Note: the PDK is modified. The flow below ran on IHP SG13G2 with a modified .lib file, in which the cells' delays, pin capacitances and power were randomly rescaled. The results are therefore not those of the original IHP SG13G2. The other PDK files (.lef, .gds, wire RC) are unchanged.

===== src/rtl/opi_panel_sampler_if.sv =====
// Panel-side signal bundle for opi_panel_sampler: raw switches and lock request in, clean caps out.
// glitch_cnt_o exists only when OPI_GLITCH_CNT_EN is defined.
interface opi_panel_sampler_if;
  logic [1:0] sw_i;
  logic       lock_i;
  logic       puc_cap0_o;
  logic       puc_cap1_o;
  logic       valid_o;
  logic       locked_o;
`ifdef OPI_GLITCH_CNT_EN
  logic [7:0] glitch_cnt_o;

  modport master (output sw_i, output lock_i,
                  input puc_cap0_o, input puc_cap1_o, input valid_o, input locked_o,
                  input glitch_cnt_o);
  modport slave  (input sw_i, input lock_i,
                  output puc_cap0_o, output puc_cap1_o, output valid_o, output locked_o,
                  output glitch_cnt_o);
`else
  modport master (output sw_i, output lock_i,
                  input puc_cap0_o, input puc_cap1_o, input valid_o, input locked_o);
  modport slave  (input sw_i, input lock_i,
                  output puc_cap0_o, output puc_cap1_o, output valid_o, output locked_o);
`endif
endinterface


===== src/rtl/opi_panel_sampler.sv =====
// Synchronises and debounces the two operator-panel capability switches and freezes them on lock.
// Optional saturating glitch counter enabled by OPI_GLITCH_CNT_EN.
//
// state  | meaning
// SETTLE | waiting for both debouncers to be quiet for DB_CYCLES; caps forced to 0
// RUN    | caps follow the debounced levels, valid_o=1
// LOCKED | caps frozen at their lock-time value until reset
module opi_panel_sampler #(
  parameter int SYNC_STAGES = 2,
  parameter int DB_CYCLES   = 1024
) (
  input  logic               clk_i,
  input  logic               reset_i,
  opi_panel_sampler_if.slave pnl
);
  localparam int CNT_W = $clog2(DB_CYCLES + 1);
  localparam logic [CNT_W-1:0] TC = CNT_W'(DB_CYCLES - 1);

  typedef enum logic [1:0] {ST_SETTLE, ST_RUN, ST_LOCKED} state_t;

  state_t           state, state_nxt;
  logic [1:0]       sync_q [SYNC_STAGES];
  logic [1:0]       syn;
  logic [1:0]       stb, stb_nxt;
  logic [CNT_W-1:0] db_cnt [2];
  logic [CNT_W-1:0] db_nxt [2];
  logic [CNT_W-1:0] settle_cnt;
  logic [1:0]       cap_q;

  assign syn = sync_q[SYNC_STAGES-1];

  always_ff @(posedge clk_i or negedge reset_i) begin
    if (!reset_i) begin
      for (int i = 0; i < SYNC_STAGES; i++) sync_q[i] <= '0;
    end else begin
      sync_q[0] <= pnl.sw_i;
      for (int i = 1; i < SYNC_STAGES; i++) sync_q[i] <= sync_q[i-1];
    end
  end

  // A mismatch must persist for DB_CYCLES consecutive cycles before it is accepted.
  always_comb begin
    stb_nxt = stb;
    for (int n = 0; n < 2; n++) begin
      db_nxt[n] = db_cnt[n];
      if (syn[n] != stb[n]) begin
        if (db_cnt[n] == TC) begin
          stb_nxt[n] = syn[n];
          db_nxt[n]  = '0;
        end else begin
          db_nxt[n] = db_cnt[n] + CNT_W'(1);
        end
      end else if (db_cnt[n] != '0) begin
        db_nxt[n] = '0;
      end
    end
  end

  always_ff @(posedge clk_i or negedge reset_i) begin
    if (!reset_i) begin
      stb       <= '0;
      db_cnt[0] <= '0;
      db_cnt[1] <= '0;
    end else begin
      stb       <= stb_nxt;
      db_cnt[0] <= db_nxt[0];
      db_cnt[1] <= db_nxt[1];
    end
  end

  always_comb begin
    state_nxt = state;
    unique case (state)
      ST_SETTLE: if (settle_cnt == TC) state_nxt = ST_RUN;
      ST_RUN:    if (pnl.lock_i) state_nxt = ST_LOCKED;
      ST_LOCKED: state_nxt = ST_LOCKED;
      default:   state_nxt = ST_SETTLE;
    endcase
  end

  always_ff @(posedge clk_i or negedge reset_i) begin
    if (!reset_i) state <= ST_SETTLE;
    else          state <= state_nxt;
  end

  // Caps load the next-cycle stb so they change on the same edge as the debounced level.
  always_ff @(posedge clk_i or negedge reset_i) begin
    if (!reset_i) begin
      settle_cnt <= '0;
      cap_q      <= '0;
    end else begin
      if (state == ST_SETTLE) begin
        if (db_cnt[0] == '0 && db_cnt[1] == '0) settle_cnt <= settle_cnt + CNT_W'(1);
        else                                    settle_cnt <= '0;
      end
      if (state_nxt == ST_SETTLE)  cap_q <= '0;
      else if (state != ST_LOCKED) cap_q <= stb_nxt;
    end
  end

  assign pnl.puc_cap0_o = cap_q[0];
  assign pnl.puc_cap1_o = cap_q[1];
  assign pnl.valid_o    = (state != ST_SETTLE);
  assign pnl.locked_o   = (state == ST_LOCKED);

`ifdef OPI_GLITCH_CNT_EN
  logic [1:0] rej;
  logic [7:0] glitch_q;
  logic [8:0] glitch_sum;

  always_comb begin
    for (int n = 0; n < 2; n++) rej[n] = (syn[n] == stb[n]) && (db_cnt[n] != '0);
    glitch_sum = {1'b0, glitch_q} + 9'(rej[0]) + 9'(rej[1]);
  end

  always_ff @(posedge clk_i or negedge reset_i) begin
    if (!reset_i)          glitch_q <= '0;
    else if (glitch_sum[8]) glitch_q <= 8'hFF;
    else                   glitch_q <= glitch_sum[7:0];
  end

  assign pnl.glitch_cnt_o = glitch_q;
`endif
endmodule


===== src/flat_wrapper.sv =====
// flat-port wrapper written by rule: the top's interface ports become plain ports
module opi_panel_sampler_flat 
#(
  parameter int SYNC_STAGES = 2,
  parameter int DB_CYCLES   = 1024
)
  (clk_i, reset_i, pnl_sw_i, pnl_lock_i, pnl_puc_cap0_o, pnl_puc_cap1_o, pnl_valid_o, pnl_locked_o);
  opi_panel_sampler_if pnl_i ();
  input  logic clk_i;
  input  logic reset_i;
  input wire logic [$bits(pnl_i.sw_i)-1:0] pnl_sw_i;
  input wire logic [$bits(pnl_i.lock_i)-1:0] pnl_lock_i;
  output wire logic [$bits(pnl_i.puc_cap0_o)-1:0] pnl_puc_cap0_o;
  output wire logic [$bits(pnl_i.puc_cap1_o)-1:0] pnl_puc_cap1_o;
  output wire logic [$bits(pnl_i.valid_o)-1:0] pnl_valid_o;
  output wire logic [$bits(pnl_i.locked_o)-1:0] pnl_locked_o;
  assign pnl_i.sw_i = pnl_sw_i;
  assign pnl_i.lock_i = pnl_lock_i;
  assign pnl_puc_cap0_o = pnl_i.puc_cap0_o;
  assign pnl_puc_cap1_o = pnl_i.puc_cap1_o;
  assign pnl_valid_o = pnl_i.valid_o;
  assign pnl_locked_o = pnl_i.locked_o;
  opi_panel_sampler #(.SYNC_STAGES(SYNC_STAGES), .DB_CYCLES(DB_CYCLES)) u_core (.clk_i(clk_i), .reset_i(reset_i), .pnl(pnl_i));
endmodule

===== config.mk =====
export PLATFORM = ihp-sg13g2
export DESIGN_NAME = opi_panel_sampler_flat
export DESIGN_NICKNAME = d
export VERILOG_FILES = /design/src/rtl/opi_panel_sampler_if.sv /design/src/rtl/opi_panel_sampler.sv /design/src/flat_wrapper.sv
export SDC_FILE = /design/constraint.sdc
export NUM_CORES = 1
export LEC_CHECK = 0
export ABC_CLOCK_PERIOD_IN_PS = 5100
export BUFFER_PORTS_ARGS = -buffer_cell sg13g2_buf_2
export CAP_MARGIN = 20
export CORE_MARGIN = 30
export CORE_UTILIZATION = 40
export CTS_BUF_LIST = sg13g2_buf_2
export DETAILED_ROUTE_END_ITERATION = 8
export GPL_TIMING_DRIVEN = 0
export LIB_FILES = /design/modified/sg13g2_stdcell_typ_1p20V_25C.lib
export PLACE_DENSITY = 0.65
export SYNTH_ARGS = -nofsm -noshare
export SYNTH_HDL_FRONTEND = slang
export SYNTH_SLANG_ARGS = --single-unit

===== constraint.sdc =====
create_clock -name clk_i -period 5.1 [get_ports clk_i]
set_clock_uncertainty 0.1 [all_clocks]
set_input_delay 1.53 -clock clk_i [delete_from_list [all_inputs] [get_ports clk_i]]
set_output_delay 1.53 -clock clk_i [all_outputs]
set_load 0.005 [all_outputs]

===== ihp-sg13g2_excerpts/config.mk =====
# From ihp-sg13g2/config.mk (excerpt)
# A value set with ?= is a default, which the design's own settings replace.
export DONT_USE_CELLS += \
sg13g2_lgcp_1 \
sg13g2_sighold \
sg13g2_slgcp_1 \
sg13g2_dfrbp_2
export CORE_MARGIN ?= 17.5
export PLACE_DENSITY ?= 0.65
export MIN_ROUTING_LAYER    ?= Metal2
export MAX_ROUTING_LAYER    ?= Metal5

===== ihp-sg13g2_excerpts/tech.lef =====
# From ihp-sg13g2/lef/sg13g2_tech.lef (excerpt)
LAYER Metal1
  TYPE ROUTING ;
  DIRECTION HORIZONTAL ;
  PITCH 0.42 ;
  WIDTH 0.16 ;
END Metal1
LAYER Metal2
  TYPE ROUTING ;
  DIRECTION VERTICAL ;
  PITCH 0.48 ;
  WIDTH 0.20 ;
END Metal2
LAYER Metal3
  TYPE ROUTING ;
  DIRECTION HORIZONTAL ;
  PITCH 0.42 ;
  WIDTH 0.20 ;
END Metal3
LAYER Metal4
  TYPE ROUTING ;
  DIRECTION VERTICAL ;
  PITCH 0.48 ;
  WIDTH 0.20 ;
END Metal4
LAYER Metal5
  TYPE ROUTING ;
  DIRECTION HORIZONTAL ;
  PITCH 0.42 ;
  WIDTH 0.20 ;
END Metal5
# From ihp-sg13g2/lef/sg13g2_stdcell.lef (excerpt)
SITE CoreSite
  CLASS CORE ;
  SIZE 0.48 BY 3.78 ;
END CoreSite

===== ihp-sg13g2_excerpts/setRC.tcl =====
# From ihp-sg13g2/setRC.tcl (excerpt)
# kohm/um and pF/um, for estimates until the routed wires are extracted.
set_layer_rc -layer Metal2 -resistance 2.53519E-03 -capacitance 1.69121E-04
set_layer_rc -layer Metal3 -resistance 1.54329E-03 -capacitance 1.82832E-04
set_layer_rc -layer Metal4 -resistance 6.31424E-04 -capacitance 1.66454E-04
set_layer_rc -layer Metal5 -resistance 6.84051E-04 -capacitance 8.57431E-05
set_wire_rc -signal -resistance 2.07259E-03 -capacitance 1.73072E-04
set_wire_rc -clock -resistance 2.48603E-03 -capacitance 1.44812E-04

===== ihp-sg13g2_excerpts/modified/cells.lib =====
/* Modified .lib (not the original IHP SG13G2 values) */
/* Excerpt of the modified library that the flow read. It holds, for a selection of cell families,
   the type with the most instances after synthesis (run 1). Some cells of the worst setup path
   after synthesis (run 1) are included. Delay tables are given for some arcs of that path, cut to
   the rows and columns near its slews and loads. The other tables are samples, cut to their first
   index points. Other cells, attributes and tables are omitted. */
/* /design/modified/sg13g2_stdcell_typ_1p20V_25C.lib (modified) */
library (sg13g2_stdcell_typ_1p20V_25C) {
  delay_model : table_lookup;
  capacitive_load_unit (1,pf);
  leakage_power_unit : "1pW";
  time_unit : "1ns";
  voltage_unit : "1V";
  nom_voltage : 1.2;
  power_lut_template (POWER_7x7ds1) {
    variable_1 : input_transition_time;
    variable_2 : total_output_net_capacitance;
  }
  lu_table_template (TIMING_DELAY_7x7ds1) {
    variable_1 : input_net_transition;
    variable_2 : total_output_net_capacitance;
  }
  power_lut_template (passive_POWER_7x1ds1) {
    variable_1 : input_transition_time;
  }
  cell (sg13g2_a21oi_1) {
    area : 9.072;
    cell_leakage_power : 107.608;
    pin (Y) {
      direction : "output";
      function : "!((A1*A2)+B1)";
      max_capacitance : 0.3;
      timing () {
        related_pin : "A1";
        timing_sense : negative_unate;
        timing_type : combinational;
        cell_rise (TIMING_DELAY_7x7ds1) {
          index_1 ("0.0186, 0.0966");
          index_2 ("0.001, 0.0234");
          values ( \
            "0.073649, 0.280564", \
            "0.114057, 0.331524" \
          );
        }
      }
    }
    pin (A1) {
      direction : "input";
      capacitance : 0.00235086;
    }
    pin (A2) {
      direction : "input";
      capacitance : 0.0023786;
    }
    pin (B1) {
      direction : "input";
      capacitance : 0.00224507;
    }
  }
  cell (sg13g2_and2_1) {
    area : 9.072;
    cell_leakage_power : 185.774;
    pin (X) {
      direction : "output";
      function : "(A*B)";
      max_capacitance : 0.3;
      timing () {
        related_pin : "A";
        timing_sense : positive_unate;
        timing_type : combinational;
        cell_rise (TIMING_DELAY_7x7ds1) {
          index_1 ("0.0186, 0.0966");
          index_2 ("0.001, 0.0234, 0.039");
          values ( \
            "0.0822089, 0.167502, 0.221693", \
            "0.122124, 0.208624, 0.262721" \
          );
        }
      }
    }
    pin (A) {
      direction : "input";
      capacitance : 0.00203405;
    }
    pin (B) {
      direction : "input";
      capacitance : 0.0020289;
    }
  }
  cell (sg13g2_buf_2) {
    area : 9.072;
    cell_leakage_power : 272.317;
    pin (X) {
      direction : "output";
      function : "A";
      max_capacitance : 0.6;
      timing () {
        related_pin : "A";
        timing_sense : positive_unate;
        timing_type : combinational;
        cell_fall (TIMING_DELAY_7x7ds1) {
          index_1 ("0.0186, 0.0966, 0.174");
          index_2 ("0.001, 0.0468");
          values ( \
            "0.0677629, 0.13605", \
            "0.108035, 0.177765", \
            "0.134512, 0.206357" \
          );
        }
      }
    }
    pin (A) {
      direction : "input";
      capacitance : 0.00306453;
    }
  }
  cell (sg13g2_dfrbpq_1) {
    area : 48.9888;
    cell_leakage_power : 954.665;
    pin (Q) {
      direction : "output";
      function : "IQ";
      max_capacitance : 0.3;
      timing () {
        related_pin : "CLK";
        timing_sense : non_unate;
        timing_type : rising_edge;
        cell_fall (TIMING_DELAY_7x7ds1) {
          index_1 ("0.0186, 0.0966");
          index_2 ("0.001, 0.0234");
          values ( \
            "0.260742, 0.353409", \
            "0.324301, 0.417182" \
          );
        }
      }
    }
    pin (CLK) {
      direction : "input";
      capacitance : 0.00296356;
      internal_power () {
        rise_power (passive_POWER_7x1ds1) {
          index_1 ("0.0186, 0.0966");
          values ( \
            "0.0132562, 0.0127926" \
          );
        }
      }
    }
    pin (D) {
      direction : "input";
      capacitance : 0.00151899;
    }
    pin (RESET_B) {
      direction : "input";
      capacitance : 0.00544273;
    }
    ff (IQ,IQN) {
      clear : "RESET_B'";
      clocked_on : "CLK";
      next_state : "D";
    }
  }
  cell (sg13g2_inv_1) {
    area : 5.4432;
    cell_leakage_power : 112.146;
    pin (Y) {
      direction : "output";
      function : "!(A)";
      max_capacitance : 0.3;
    }
    pin (A) {
      direction : "input";
      capacitance : 0.00246601;
    }
  }
  cell (sg13g2_inv_2) {
    area : 7.2576;
    pin (Y) {
      direction : "output";
      function : "!(A)";
      max_capacitance : 0.6;
      timing () {
        related_pin : "A";
        timing_sense : negative_unate;
        timing_type : combinational;
        cell_fall (TIMING_DELAY_7x7ds1) {
          index_1 ("0.0966, 0.174, 0.3294");
          index_2 ("0.001, 0.0468");
          values ( \
            "0.0530381, 0.181736", \
            "0.0665914, 0.234344", \
            "0.0835958, 0.312908" \
          );
        }
      }
    }
    pin (A) {
      direction : "input";
      capacitance : 0.0048804;
    }
  }
  cell (sg13g2_mux2_1) {
    area : 18.144;
    cell_leakage_power : 251.266;
    pin (X) {
      direction : "output";
      function : "(!S*A0)+(S*A1)";
      max_capacitance : 0.3;
      timing () {
        related_pin : "A0";
        timing_sense : positive_unate;
        timing_type : combinational;
        cell_rise (TIMING_DELAY_7x7ds1) {
          index_1 ("0.0186, 0.0966, 0.174");
          index_2 ("0.001, 0.0234, 0.039");
          values ( \
            "0.139972, 0.265091, 0.343737", \
            "0.202892, 0.328601, 0.407417", \
            "0.245709, 0.373, 0.45207" \
          );
        }
      }
    }
    pin (A0) {
      direction : "input";
      capacitance : 0.00230786;
    }
    pin (A1) {
      direction : "input";
      capacitance : 0.00239423;
    }
    pin (S) {
      direction : "input";
      capacitance : 0.00419176;
    }
  }
  cell (sg13g2_nand3_1) {
    area : 9.072;
    cell_leakage_power : 106.365;
    pin (Y) {
      direction : "output";
      function : "!(A*B*C)";
      max_capacitance : 0.3;
      timing () {
        related_pin : "A";
        timing_sense : negative_unate;
        timing_type : combinational;
        cell_rise (TIMING_DELAY_7x7ds1) {
          index_1 ("0.0186, 0.0966, 0.174");
          index_2 ("0.001, 0.0234, 0.039");
          values ( \
            "0.0317671, 0.11084, 0.164456", \
            "0.0611248, 0.164136, 0.219476", \
            "0.0756927, 0.206489, 0.268206" \
          );
        }
      }
      internal_power () {
        related_pin : "C";
        rise_power (POWER_7x7ds1) {
          index_1 ("0.0186, 0.0966, 0.174");
          index_2 ("0.001, 0.0234, 0.039");
          values ( \
            "0.00225852, 0.00226996, 0.00223192", \
            "0.00205463, 0.0021675, 0.00216194", \
            "0.00211215, 0.00211334, 0.00214386" \
          );
        }
      }
    }
    pin (A) {
      direction : "input";
      capacitance : 0.00328294;
    }
    pin (B) {
      direction : "input";
      capacitance : 0.00343082;
    }
    pin (C) {
      direction : "input";
      capacitance : 0.00339625;
    }
  }
  cell (sg13g2_nor2_1) {
    area : 7.2576;
    cell_leakage_power : 83.7527;
    pin (Y) {
      direction : "output";
      function : "!(A+B)";
      max_capacitance : 0.3;
      internal_power () {
        related_pin : "B";
        rise_power (POWER_7x7ds1) {
          index_1 ("0.0186, 0.0966");
          index_2 ("0.001, 0.0234, 0.039");
          values ( \
            "0.00360701, 0.00428166, 0.00428571", \
            "0.00347231, 0.00387265, 0.00393001" \
          );
        }
      }
    }
    pin (A) {
      direction : "input";
      capacitance : 0.00249336;
    }
    pin (B) {
      direction : "input";
      capacitance : 0.00239363;
    }
  }
  cell (sg13g2_nor2_2) {
    area : 10.8864;
    pin (Y) {
      direction : "output";
      function : "!(A+B)";
      max_capacitance : 0.3;
      timing () {
        related_pin : "B";
        timing_sense : negative_unate;
        timing_type : combinational;
        cell_rise (TIMING_DELAY_7x7ds1) {
          index_1 ("0.0966, 0.174");
          index_2 ("0.0234, 0.039");
          values ( \
            "0.163888, 0.221308", \
            "0.198784, 0.261283" \
          );
        }
      }
    }
    pin (A) {
      direction : "input";
      capacitance : 0.00475872;
    }
    pin (B) {
      direction : "input";
      capacitance : 0.00459554;
    }
  }
  cell (sg13g2_o21ai_1) {
    area : 9.072;
    cell_leakage_power : 236.817;
    pin (Y) {
      direction : "output";
      function : "!((A1+A2)*B1)";
      max_capacitance : 0.3;
      timing () {
        related_pin : "A1";
        timing_sense : negative_unate;
        timing_type : combinational;
        cell_rise (TIMING_DELAY_7x7ds1) {
          index_1 ("0.0186, 0.0966, 0.174");
          index_2 ("0.001, 0.0234");
          values ( \
            "0.098257, 0.328732", \
            "0.140162, 0.376367", \
            "0.167409, 0.417135" \
          );
        }
      }
    }
    pin (A1) {
      direction : "input";
      capacitance : 0.00273096;
    }
    pin (A2) {
      direction : "input";
      capacitance : 0.00270589;
    }
    pin (B1) {
      direction : "input";
      capacitance : 0.0025998;
    }
  }
  cell (sg13g2_or3_1) {
    area : 12.7008;
    cell_leakage_power : 201.173;
    pin (X) {
      direction : "output";
      function : "(A+B+C)";
      max_capacitance : 0.3;
      timing () {
        related_pin : "A";
        timing_sense : positive_unate;
        timing_type : combinational;
        cell_rise (TIMING_DELAY_7x7ds1) {
          index_1 ("0.0186, 0.0966");
          index_2 ("0.001, 0.0234");
          values ( \
            "0.0877967, 0.179788", \
            "0.143401, 0.235929" \
          );
        }
      }
    }
    pin (A) {
      direction : "input";
      capacitance : 0.00293148;
    }
    pin (B) {
      direction : "input";
      capacitance : 0.00285622;
    }
    pin (C) {
      direction : "input";
      capacitance : 0.00271548;
    }
  }
  cell (sg13g2_xnor2_1) {
    area : 14.5152;
    cell_leakage_power : 212.296;
    pin (Y) {
      direction : "output";
      function : "!(A^B)";
      max_capacitance : 0.3;
      timing () {
        related_pin : "A";
        timing_sense : non_unate;
        timing_type : combinational;
        cell_rise (TIMING_DELAY_7x7ds1) {
          index_1 ("0.0186, 0.0966, 0.174");
          index_2 ("0.001, 0.0234, 0.039");
          values ( \
            "0.0815942, 0.279622, 0.414521", \
            "0.122907, 0.327875, 0.463319", \
            "0.148571, 0.369551, 0.506165" \
          );
        }
      }
    }
    pin (A) {
      direction : "input";
      capacitance : 0.00511583;
    }
    pin (B) {
      direction : "input";
      capacitance : 0.00463036;
    }
  }
}

The following results are with the modified .lib, not the original.
# The excerpt's cells in the synthesized netlist (run 1)
# synth_cells_by_type
cell	n	total_area_um2
dfrbpq_1	43	2106.5
nor2_1	22	159.7
nand3_1	19	172.4
inv_1	11	59.9
and2_1	9	81.6
xnor2_1	8	116.1
o21ai_1	8	72.6
a21oi_1	6	54.4
buf_2	6	54.4
mux2_1	5	90.7
or3_1	1	12.7
nor2_2	1	10.9
inv_2	1	7.3
other types (14)	82	890.9
all cells	222	3890.1

# Worst setup path after synthesis (run 1), arc by arc
# Ideal clock, no wire load.
# synth_path_start
kind	flip-flop to output port
launch_clock_arrival_ns	0.0000
# synth_path_arcs
cell	pins	edge_in_out	in_slew_ns	fanout	load_pF	arc_delay_ns	t_out_ns
dfrbpq_1	CLK to Q	rise to fall	0.0000	6	0.0186	0.3184	0.3184
nor2_2	B to Y	fall to rise	0.1098	7	0.0248	0.1752	0.4936
inv_2	A to Y	rise to fall	0.1579	9	0.0219	0.1366	0.6301
buf_2	A to X	fall to fall	0.0982	10	0.0307	0.1538	0.7840
# synth_path_end
arrival_time_ns	0.7840
t_required_ns	3.4700
path_slack_ns	2.6860

The following results are with the modified .lib, not the original.
==> results.md, run 1 <==
* Period utilization at between 60% and 70%
* Largest net degree at the start of global routing at 9
* CP endpoint kind: output pin
* Hold path start: u_core.sync_q[3]
* # diodes at 0
* Starting Density at 40.4%
* YS warnings at 1
* Hold Crit Class: flip-flop to flip-flop
* Mapped Avg Cell Area at between 15 and 20 um^2
* Initial antenna violation count at 0
* Hold Path Stages at 0
* R2r setup slk at approximately 3000 ps
* Max-fanout violation count at 0
* Tmin final at between 3000 and 4000 ps
* Vias at approximately 1.6k
* Clock transition at the registers of the reported paths at around 80 ps
* Final setup fails at 0
* CP required at between 3000 and 4000 ps
* Worst-skew pair later-pin latency at 300 ps
* DRC at 0
* Clk sinks at 43
* Routed Antenna Nets at 0
* Leakage power at a little over 0.6 uW
* Filler cells at about 600
* R2r startpoint: u_core.db_cnt[11]
* Height of the die at 159 um
* #FFs+latches synth at between 40 and 50
* HPWL after DPL at roughly 4400 um
* Vias/cell at around 6.3
* Reg2reg path depth at 8
* Area grow syn2layout at 7.93%
* Final #Nets at about 260
* CP arrival at 1450 ps
* GRT Resource Usage Total at 3.41%
* CTS Root Cell: buf_2
* CTS Hold Bufs at 0
* CTS tree: built
* Worst flop-to-flop path endpoint: u_core.settle_cnt[10]
* Vias in the first global route at 1706
* VDD IR max at 1220 uV
* Gr ovfl total at 0
* PostCTS Resize Cnt at 0
* TritonCTS buffer count at 9
* Die area at between 20000 and 30000 um^2
* H-tree depth at 3
* Crit Path Class: flip-flop to output pin
* Fin. Hold Viols at 0
* First-pass GRT wire length at roughly 10000 um
* Worst Hold End: u_core.syn[1]
* Synth Cell Area at approximately 3900 um^2
* Worst setup SP type: flip-flop
* Worst Path Max Fanout at 8
* Setup TNS at 0 ps
* Standard-cell rows at 26
* Worst-Margin Slew at approximately 430 ps
* Final hold slack at ~260 ps
* Max Cap Viol at 0
* RSZ-0062 raised after global routing: false
* Mapped Cells at roughly 220
* DR pass1 iterations at 4
* PortBufs at 8
* Status: finished, final reports clean
* PD cells at 175 nW/um^2
* DR iter-0 viols at 76
* Post-Syn Nets at between 200 and 250
* Core area at roughly 9600 um^2
* TAP cells at 0
* Number of distinct library cells after synthesis at 27
* Slew HR at slightly above 80%
* Chip Width at 159 um
* Max Slew Vio Count at 0
* # Post-CTS Setup Buffers at 0
* # IOs at 9
* CTS max path bufs at 2
* GPL Wtd Cong at 0.477
* Top FF cell, synth: dfrbpq_1
* Achievable Freq at between 300 and 400 MHz
* Post-Route WL at ~6100 um
* Seq/Total Area, Yosys at a little over half
* Share of layout cells above drive strength 1 at 12.7%
* Wire per inst at approximately 23 um
[layout make-up]
cell class	count	area (um^2)	share of cell area, %
inverter	12	67.1	1.60
clock buffer	14	127	3.03
timing repair buffer	23	181	4.32
buffer	9	90.7	2.16
sequential	43	2110	50.2
multi-input combinational	158	1630	38.7
[stage by stage]
stage               util (%)  setup WS [ps]  instances  total power (uW)  cell area, um^2
finish                  43.6           2020        259               734             4200
global route            43.6           1900        259               755             4200
CTS                     43.6           2010        259               738             4200
detailed placement      42.3           2250        245               615             4070
global placement        41.2           2340        230               610             3960
floorplan                  -           2690        222               596             3890
[worst max path at each step]
| stage | startpoint | end | cells after the start |
|---|---|---|---|
| after floorplan | u_core.state[0] | pnl_valid_o | 3 |
| after global placement | u_core.state[0] | pnl_valid_o | 4 |
| after detailed placement | reset_i | u_core.db_cnt[1] | 4 |
| after CTS | u_core.state[0] | pnl_valid_o | 5 |
| after global routing | u_core.state[0] | pnl_valid_o | 5 |
| final | u_core.state[0] | pnl_valid_o | 5 |
[Yosys cell counts, types with 3 or more instances]
cell / count / area share, %
dfrbpq_1: 43 / 54
nor2_1: 22 / 4.1
nand3_1: 19 / 4.4
nand4_1: 18 / 5.0
nand2_1: 15 / 2.8
inv_1: 11 / 1.5
and2_1: 9 / 2.1
o21ai_1: 8 / 1.9
xnor2_1: 8 / 3.0
xor2_1: 8 / 3.0
nor3_1: 7 / 1.6
a21oi_1: 6 / 1.4
and4_1: 6 / 2.2
buf_2: 6 / 1.4
a21o_1: 5 / 1.6
mux2_1: 5 / 2.3
nand2b_1: 5 / 1.2
nor2b_1: 5 / 1.2
nor4_1: 5 / 1.4
and3_1: 3 / 0.98
[power by group]
group,switching (uW),internal (uW)
logic,26.8,18.0
clock network,78.4,51.7
registers,6.10,552
[flip-flops by register name, indices dropped and copies added, names as in the netlist]
name and count:
u_core.state 2, u_core.stb 2, u_core.cap_q 2, u_core.sync_q 2, u_core.settle_cnt 11, u_core.db_cnt 22
u_core.syn 2
[placed cells by master, fill, tap and decap left out, types with 8 or more instances in the layout]
cell type / n
and2_1: 9
buf_1: 16
buf_2: 28
dfrbpq_1: 43
inv_1: 11
nand2_1: 15
nand3_1: 19
nand4_1: 18
nor2_1: 22
o21ai_1: 8
xnor2_1: 8
xor2_1: 8
[logic make-up after synthesis]
| group | after synthesis | synth area share [%] |
|---|---|---|
| compound gates | 20 | 5.27 |
| xor+xnor | 16 | 5.97 |
| buf+inv | 21 | 4.06 |
| flops | 43 | 54.2 |
| mux | 5 | 2.33 |
| simple gates | 117 | 28.2 |
[worst max-delay path, stage by stage (launching register included)]
cell      delay, ps
dfrbpq_1        410
nor2_2          230
inv_2           100
buf_1           180
buf_2           140
buf_2            90
[per-layer routing]
metal / global-route usage, % / vias up / wire length (um)
Metal5: 0 / - / 1
Metal4: 0 / 2 / 56
Metal3: 5.33 / 15 / 2730
Metal2: 8.71 / 738 / 3290
Metal1: - / 881 / -
(Power assumes the default switching activity.)
==> run 2, diff against run 1 <==
- ABC_AREA: default -> 1
- ABC_CLOCK_PERIOD_IN_PS: 5100 -> 3200
- PLACE_DENSITY: 0.65 -> 0.66
- clock period: 5.1 -> 3.2 ns (I/O delays scaled with it)
The following results are with the modified .lib, not the original.
==> results.md, run 2 <==
* DRC at 0 (unchanged)
* CTS max path bufs at 2 (unchanged)
* Clk sinks at 43 (unchanged)
* Placement Cell Area at 3620 um^2 (-11%)
* PostCTS Resize Cnt at 0 (unchanged)
* Gr ovfl total at 0 (unchanged)
* Standard-cell rows at 24 (-7.7%)
* Mapped Avg Cell Area at 17.0 um^2 (-2.9%)
* CTS Root Cell: buf_2
* #FFs+latches synth at 43 (unchanged)
* Vias in the first global route at 1432 (-16%)
* Commonest non-fill, non-tap cell in the layout: dfrbpq_1
* Filler cells at 498 (-16%)
* Final #Nets at 237 (-9.2%)
* Worst Path Max Fanout at 8 (unchanged)
* Area grow syn2layout at 7.38%
* Achievable Freq at 415 MHz
* CTS Hold Bufs at 0 (unchanged)
* Wire per inst at 19.8 um (-16%)
* Slowest CP cell: dfrbpq_1
* Metal3 Routed Length at 2140 um (-22%)
* Largest registers: u_core.db_cnt x22, u_core.settle_cnt x11
* CP cell instances: nor2_1 -> buf_1 -> inv_1 -> buf_2
* Leakage power at 0.539 uW (-12%)
* Crit Path Class: flip-flop to output pin
* Height of the die at 153 um (-3.3%)
* Top FF cell, synth: dfrbpq_1
* H-tree depth at 3 (unchanged)
* DR pass1 iterations at 4 (unchanged)
* Largest register by flop count: u_core.db_cnt
* First-pass GRT wire length at 7620 um (-24%)
* TAP cells at 0 (unchanged)
* Routed Antenna Nets at 0 (unchanged)
* Worst setup SP type: flip-flop
* Initial antenna violation count at 0 (unchanged)
* Fin. Hold Viols at 0 (unchanged)
* Worst-Margin Slew at 291 ps (-140 ps)
* Starting Density at 41.3% (+0.88 points)
* Number of distinct library cells after synthesis at 25 (-7.4%)
* CTS tree: built
* CP arrival at 1350 ps (-100 ps)
* Seq/Total Area, Yosys at 60.4% (+6.2 points)
* Setup TNS at 0 ps (unchanged)
* # IOs at 9 (unchanged)
* Chip Width at 153 um (-3.3%)
* Yosys top cell area share at 60.4% (+6.2 points)
* CP max stage delay at 350 ps (-60 ps)
* Share of layout cells above drive strength 1 at 14.9% (+2.2 points)
* Largest net degree at the start of global routing at 9 (unchanged)
* Worst-skew pair later-pin latency at 300 ps (about the same)
* Die area at 23500 um^2 (-6.5%)
* GPL Wtd Cong at 0.474 (-0.59%)
* Final setup fails at 0 (unchanged)
* CP required at 2140 ps (-1330 ps)
* Power Total at 1160 uW (+58%)
* PortBufs at 8 (unchanged)
* Vias at 1418 (-13%)
* Most common cell in the netlist: dfrbpq_1
* # diodes at 0 (unchanged)
* Synth Cell Area at 3490 um^2 (-10%)
* Area leader, netlist: dfrbpq_1
* Status: finished, final reports clean
* YS warnings at 1 (unchanged)
* Max reg flops at 22 (unchanged)
* Metal4 WL at 35 um (-38%)
* PD cells at 309 nW/um^2 (+77%)
* TritonCTS buffer count at 9 (unchanged)
* Most frequent cells in the layout: 43 x dfrbpq_1, 33 x nor2_1, 24 x inv_1
* Post-Route WL at 4650 um (-23%)
* Slew HR at 88.4% (+5.6 points)
* Post-Syn Nets at 210 (-7.5%)
* Area contributors post-synth: dfrbpq_1 60%, nor2_1 6.9%, nor3_1 5.2%, nand2_1 4.8%, inv_1 3.7%
* VDD IR max at 1400 uV (+14%)
* Period utilization at 75.3%
* Max Cap Viol at 0 (unchanged)
* Mapped Cells at 205 (-7.7%)
* Tmin final at 2410 ps
* Hold Crit Class: flip-flop to flip-flop
* # Post-CTS Setup Buffers at 0 (unchanged)
* Max-fanout violation count at 0 (unchanged)
* Wire length on Metal2 at 2480 um (-25%)
* Clock transition at the registers of the reported paths at 70 ps (about the same)
* Vias/cell at 6.03 (-4.5%)
* RSZ-0062 raised after global routing: false
* HPWL after DPL at 3570 um (-18%)
* Synth top cells by count: 43 x dfrbpq_1, 33 x nor2_1, 24 x inv_1
* Max Slew Vio Count at 0 (unchanged)
* DR iter-0 viols at 60 (-21%)
* Core area at 8450 um^2 (-12%)
* GRT Resource Usage Total at 2.86% (-0.56 points)
* Final Cell Area at 3750 um^2 (-11%)
* CP endpoint kind: output pin
[run 2: critical path: cells and delay by family (launching register included)]
kind | cells | cell delay [ps]
AND/OR/NAND/NOR | 1 | 180
buffers and inverters | 3 | 530
flip-flops | 1 | 350
[run 2: area by class of cell]
class | instances | area (um^2) | share of cell area (%)
Buffer | 1 | 7.26 | 0.194
Timing Repair Buffer | 16 | 131 | 3.49
Inverter | 27 | 163 | 4.36
Clock buffer | 14 | 127 | 3.39
Multi-Input combinational cell | 134 | 1210 | 32.3
Sequential cell | 43 | 2110 | 56.2
[run 2: worst paths after layout]
check	start	slack, ps	endpoint	depth (start not counted)
max in group asynchronous	reset_i	1510	u_core.state[0]	3
max reg2reg	u_core.db_cnt[13]	1220	u_core.cap_q[0]	10
min reg2reg	u_core.sync_q[3]	260	u_core.syn[1]	0
min in group asynchronous	reset_i	1000	u_core.stb[0]	2
min	u_core.sync_q[3]	260	u_core.syn[1]	0
max	u_core.state[1]	790	pnl_valid_o	4
[run 2: layer usage]
| metal | vias to the layer above | GRT usage, % | share of wire [%] |
|---|---|---|---|
| Metal5 | - | 0 | 0 |
| Metal3 | 8 | 4.74 | 46 |
| Metal4 | 0 | 0 | 0.75 |
| Metal1 | 759 | - | - |
| Metal2 | 651 | 6.92 | 53 |
[run 2: report_power, final]
part	switching (uW)	internal, uW	total (uW)
combinational	32.6	26.2	58.9
sequential	7.95	892	900
clock	118	82.3	200
total	158	1000	1160
[run 2: logic make-up after synthesis]
group                  count (synthesis)  share of synthesized area (%)
AND/OR/NAND/NOR                      116                           29.5
flip-flops                            43                           60.4
buffers and inverters                 28                           4.89
AO/OA/AOI/OAI                         15                           4.00
XOR/XNOR                               3                           1.25
[run 2: per-stage QoR]
stage	std cells	worst slack (ps)	util, %	hold WS (ps)
final	235	789	44.4	255
after detailed placement	221	1120	42.8	225
after floorplan	205	1400	-	217
after global routing	235	629	44.4	262
after global placement	213	1020	42.2	226
after CTS	235	749	44.4	258
==> run 3, diff against run 2 <==
- ABC_CLOCK_PERIOD_IN_PS: 3200 -> 2200
- PLACE_DENSITY: 0.66 -> 0.68
- clock period: 3.2 -> 2.2 ns (I/O delays scaled with it)
The following results are with the modified .lib, not the original.
==> results.md, run 3 (same netlist as run 2, synthesis figures left out) <==
* Status: finished, final reports clean
* Leakage power at 0.537 uW (-0.37%)
* Logic gate share of total power at 5.0% (about the same)
* Period utilization at approximately nine tenths
* DR pass1 iterations at 4 (unchanged)
* Share of layout cells above drive strength 1 at 15.3% (+0.43 points)
* VDD IR max at 2530 uV (+80%)
* CP endpoint kind: flip-flop
* Core area at 8450 um^2 (unchanged)
* PortBufs at 8 (unchanged)
* Sequential Power Share at 77.5% (about the same)
* Achievable Freq at about 500 MHz
* Initial antenna violation count at 0 (unchanged)
* DRC at 0 (unchanged)
* Commonest non-fill, non-tap cell in the layout: dfrbpq_1
* Fin util at 44.4% (about the same)
* GRT Resource Usage Total at 2.87% (+0.0084 points)
* DR iter-0 viols at 95 (+58%)
* CTS max path bufs at 2 (unchanged)
* Metal3 Routed Length at 2110 um (-1.4%)
* Crit Path Class: flip-flop to flip-flop
* # diodes at 0 (unchanged)
* TritonCTS buffer count at 9 (unchanged)
* Largest net degree at the start of global routing at 9 (unchanged)
* Most frequent cells in the layout: 43 x dfrbpq_1, 33 x nor2_1, 24 x inv_1
* Die area at 23500 um^2 (unchanged)
* Starting Density at 41.3% (unchanged)
* GPL Wtd Cong at 0.472 (-0.34%)
* Wire length on Metal2 at 2400 um (-3.0%)
* CTS tree: built
* Area grow syn2layout at 7.44% (about the same)
* Clock transition at the registers of the reported paths at 80 ps (about the same)
* H-tree depth at 3 (unchanged)
* Final setup fails at 0 (unchanged)
* Sw frac at 13.8% (+0.13 points)
* Clk sinks at 43 (unchanged)
* Hold Crit Class: flip-flop to flip-flop
* Slew HR at 87.7% (-0.70 points)
* Reg2reg path depth at 10 (unchanged)
* Filler cells at 505 (+1.4%)
* Fin. Hold Viols at 0 (unchanged)
* Chip Width at 153 um (unchanged)
* Hold path start: u_core.sync_q[3]
* Worst setup margin at 183 ps (-606 ps)
* Gr ovfl total at 0 (unchanged)
* Worst slack, placed at 234 ps (-885 ps)
* Worst-Margin Slew at 308 ps (+17.5 ps)
* Hold Path Stages at 0 (unchanged)
* TAP cells at 0 (unchanged)
* Max Slew Vio Count at 0 (unchanged)
* First-pass GRT wire length at 7690 um (+0.85%)
* R2r startpoint: u_core.db_cnt[13]
* Max Cap Viol at 0 (unchanged)
* Post-Route WL at 4540 um (-2.3%)
* Worst Hold End: u_core.syn[1]
* Largest registers: u_core.db_cnt x22, u_core.settle_cnt x11
* RSZ-0062 raised after global routing: false
* Worst setup SP type: flip-flop
* PD cells at 450 nW/um^2 (+46%)
* Largest register by flop count: u_core.db_cnt
* Wire per inst at 19.3 um (-2.3%)
* Worst Path Max Fanout at 4 (-4)
* Max-fanout violation count at 0 (unchanged)
* Vias in the first global route at 1462 (+2.1%)
* Clk pwr share at 17.5% (+0.2 points)
* CTS Root Cell: buf_2
* R2r setup slk at 180 ps (-1040 ps)
* Internal power at 1460 uW (+45%)
* Setup TNS at 0 ps (unchanged)
* Tmin final at between 2000 and 2500 ps
* Vias/cell at 5.85 (-3.1%)
* NetSw at 233 uW (+47%)
* Height of the die at 153 um (unchanged)
* Standard-cell rows at 24 (unchanged)
* Worst flop-to-flop path endpoint: u_core.cap_q[0]
* Max reg flops at 22 (unchanged)
* Final #Nets at 237 (unchanged)
* Routed Antenna Nets at 0 (unchanged)
* Vias at 1374 (-3.1%)
* HPWL after DPL at 3420 um (-4.1%)
* # IOs at 9 (unchanged)
* CP required at 2200 ps (+60 ps)
* Worst-skew pair later-pin latency at 290 ps (about the same)
* CP arrival at 2010 ps (+660 ps)
* Metal4 WL at 31 um (-11%)
* CTS Hold Bufs at 0 (unchanged)
-- run 3: worst max-delay path: stages, from the launching register on --
cell      delay, ps
dfrbpq_1        430
inv_8            70
nor3_2          180
nand3_1         220
nor3_2          200
nand3_1         240
nor2_2          110
nor2_2           60
nor3_2           90
nand2_1          80
nand2_1          50
-- run 3: worst max path at each step --
| stage | startpoint | depth (start not counted) | slack [ps] | endpoint |
|---|---|---|---|---|
| 4_1_cts | u_core.state[1] | 4 | 100 | pnl_valid_o |
| 6_report | u_core.db_cnt[13] | 10 | 180 | u_core.cap_q[0] |
| 5_1_grt | u_core.db_cnt[13] | 10 | 8 | u_core.cap_q[0] |
| 3_5_place_dp | u_core.db_cnt[13] | 10 | 230 | u_core.cap_q[0] |
| 2_1_floorplan | u_core.db_cnt[13] | 10 | 440 | u_core.cap_q[0] |
| 3_3_place_gp | u_core.db_cnt[13] | 10 | 290 | u_core.cap_q[0] |
-- run 3: layout make-up --
class,count,area [um^2],share of cell area (%)
Clock buffer,14,127,3.39
Buffer,1,7.26,0.194
Timing Repair Buffer,16,132,3.53
Multi-Input combinational cell,134,1210,32.3
Sequential cell,43,2110,56.2
Inverter,27,163,4.36
-- run 3: routing by layer --
layer	global-route usage, %	share of wire (%)
Metal2	6.67	53
Metal5	0	0
Metal4	0	0.68
Metal3	4.96	46
-- run 3: repair_timing --
item	4_1_cts	5_1_grt
endpoints found under the setup margin	0	1
resized for setup	0	1
setup buffers	0	0
-- run 3: power by group through the flow --
stage	Sequential, uW	Combinational (uW)	Clock [uW]
after floorplan	1330	55.0	0
after global placement	1340	80.6	0
after detailed placement	1340	85.3	0
after CTS	1310	86.0	304
after global routing	1310	95.1	333
final	1310	84.9	295
-- run 3: per-stage QoR --
stage          area [um^2]  hold slack, ps  power (uW)  instances
2_1_floorplan         3490             217        1390        205
5_1_grt               3750             273        1730        235
4_1_cts               3750             258        1700        235
3_3_place_gp          3560             220        1420        213
6_report              3750             256        1690        235
3_5_place_dp          3620             222        1420        221
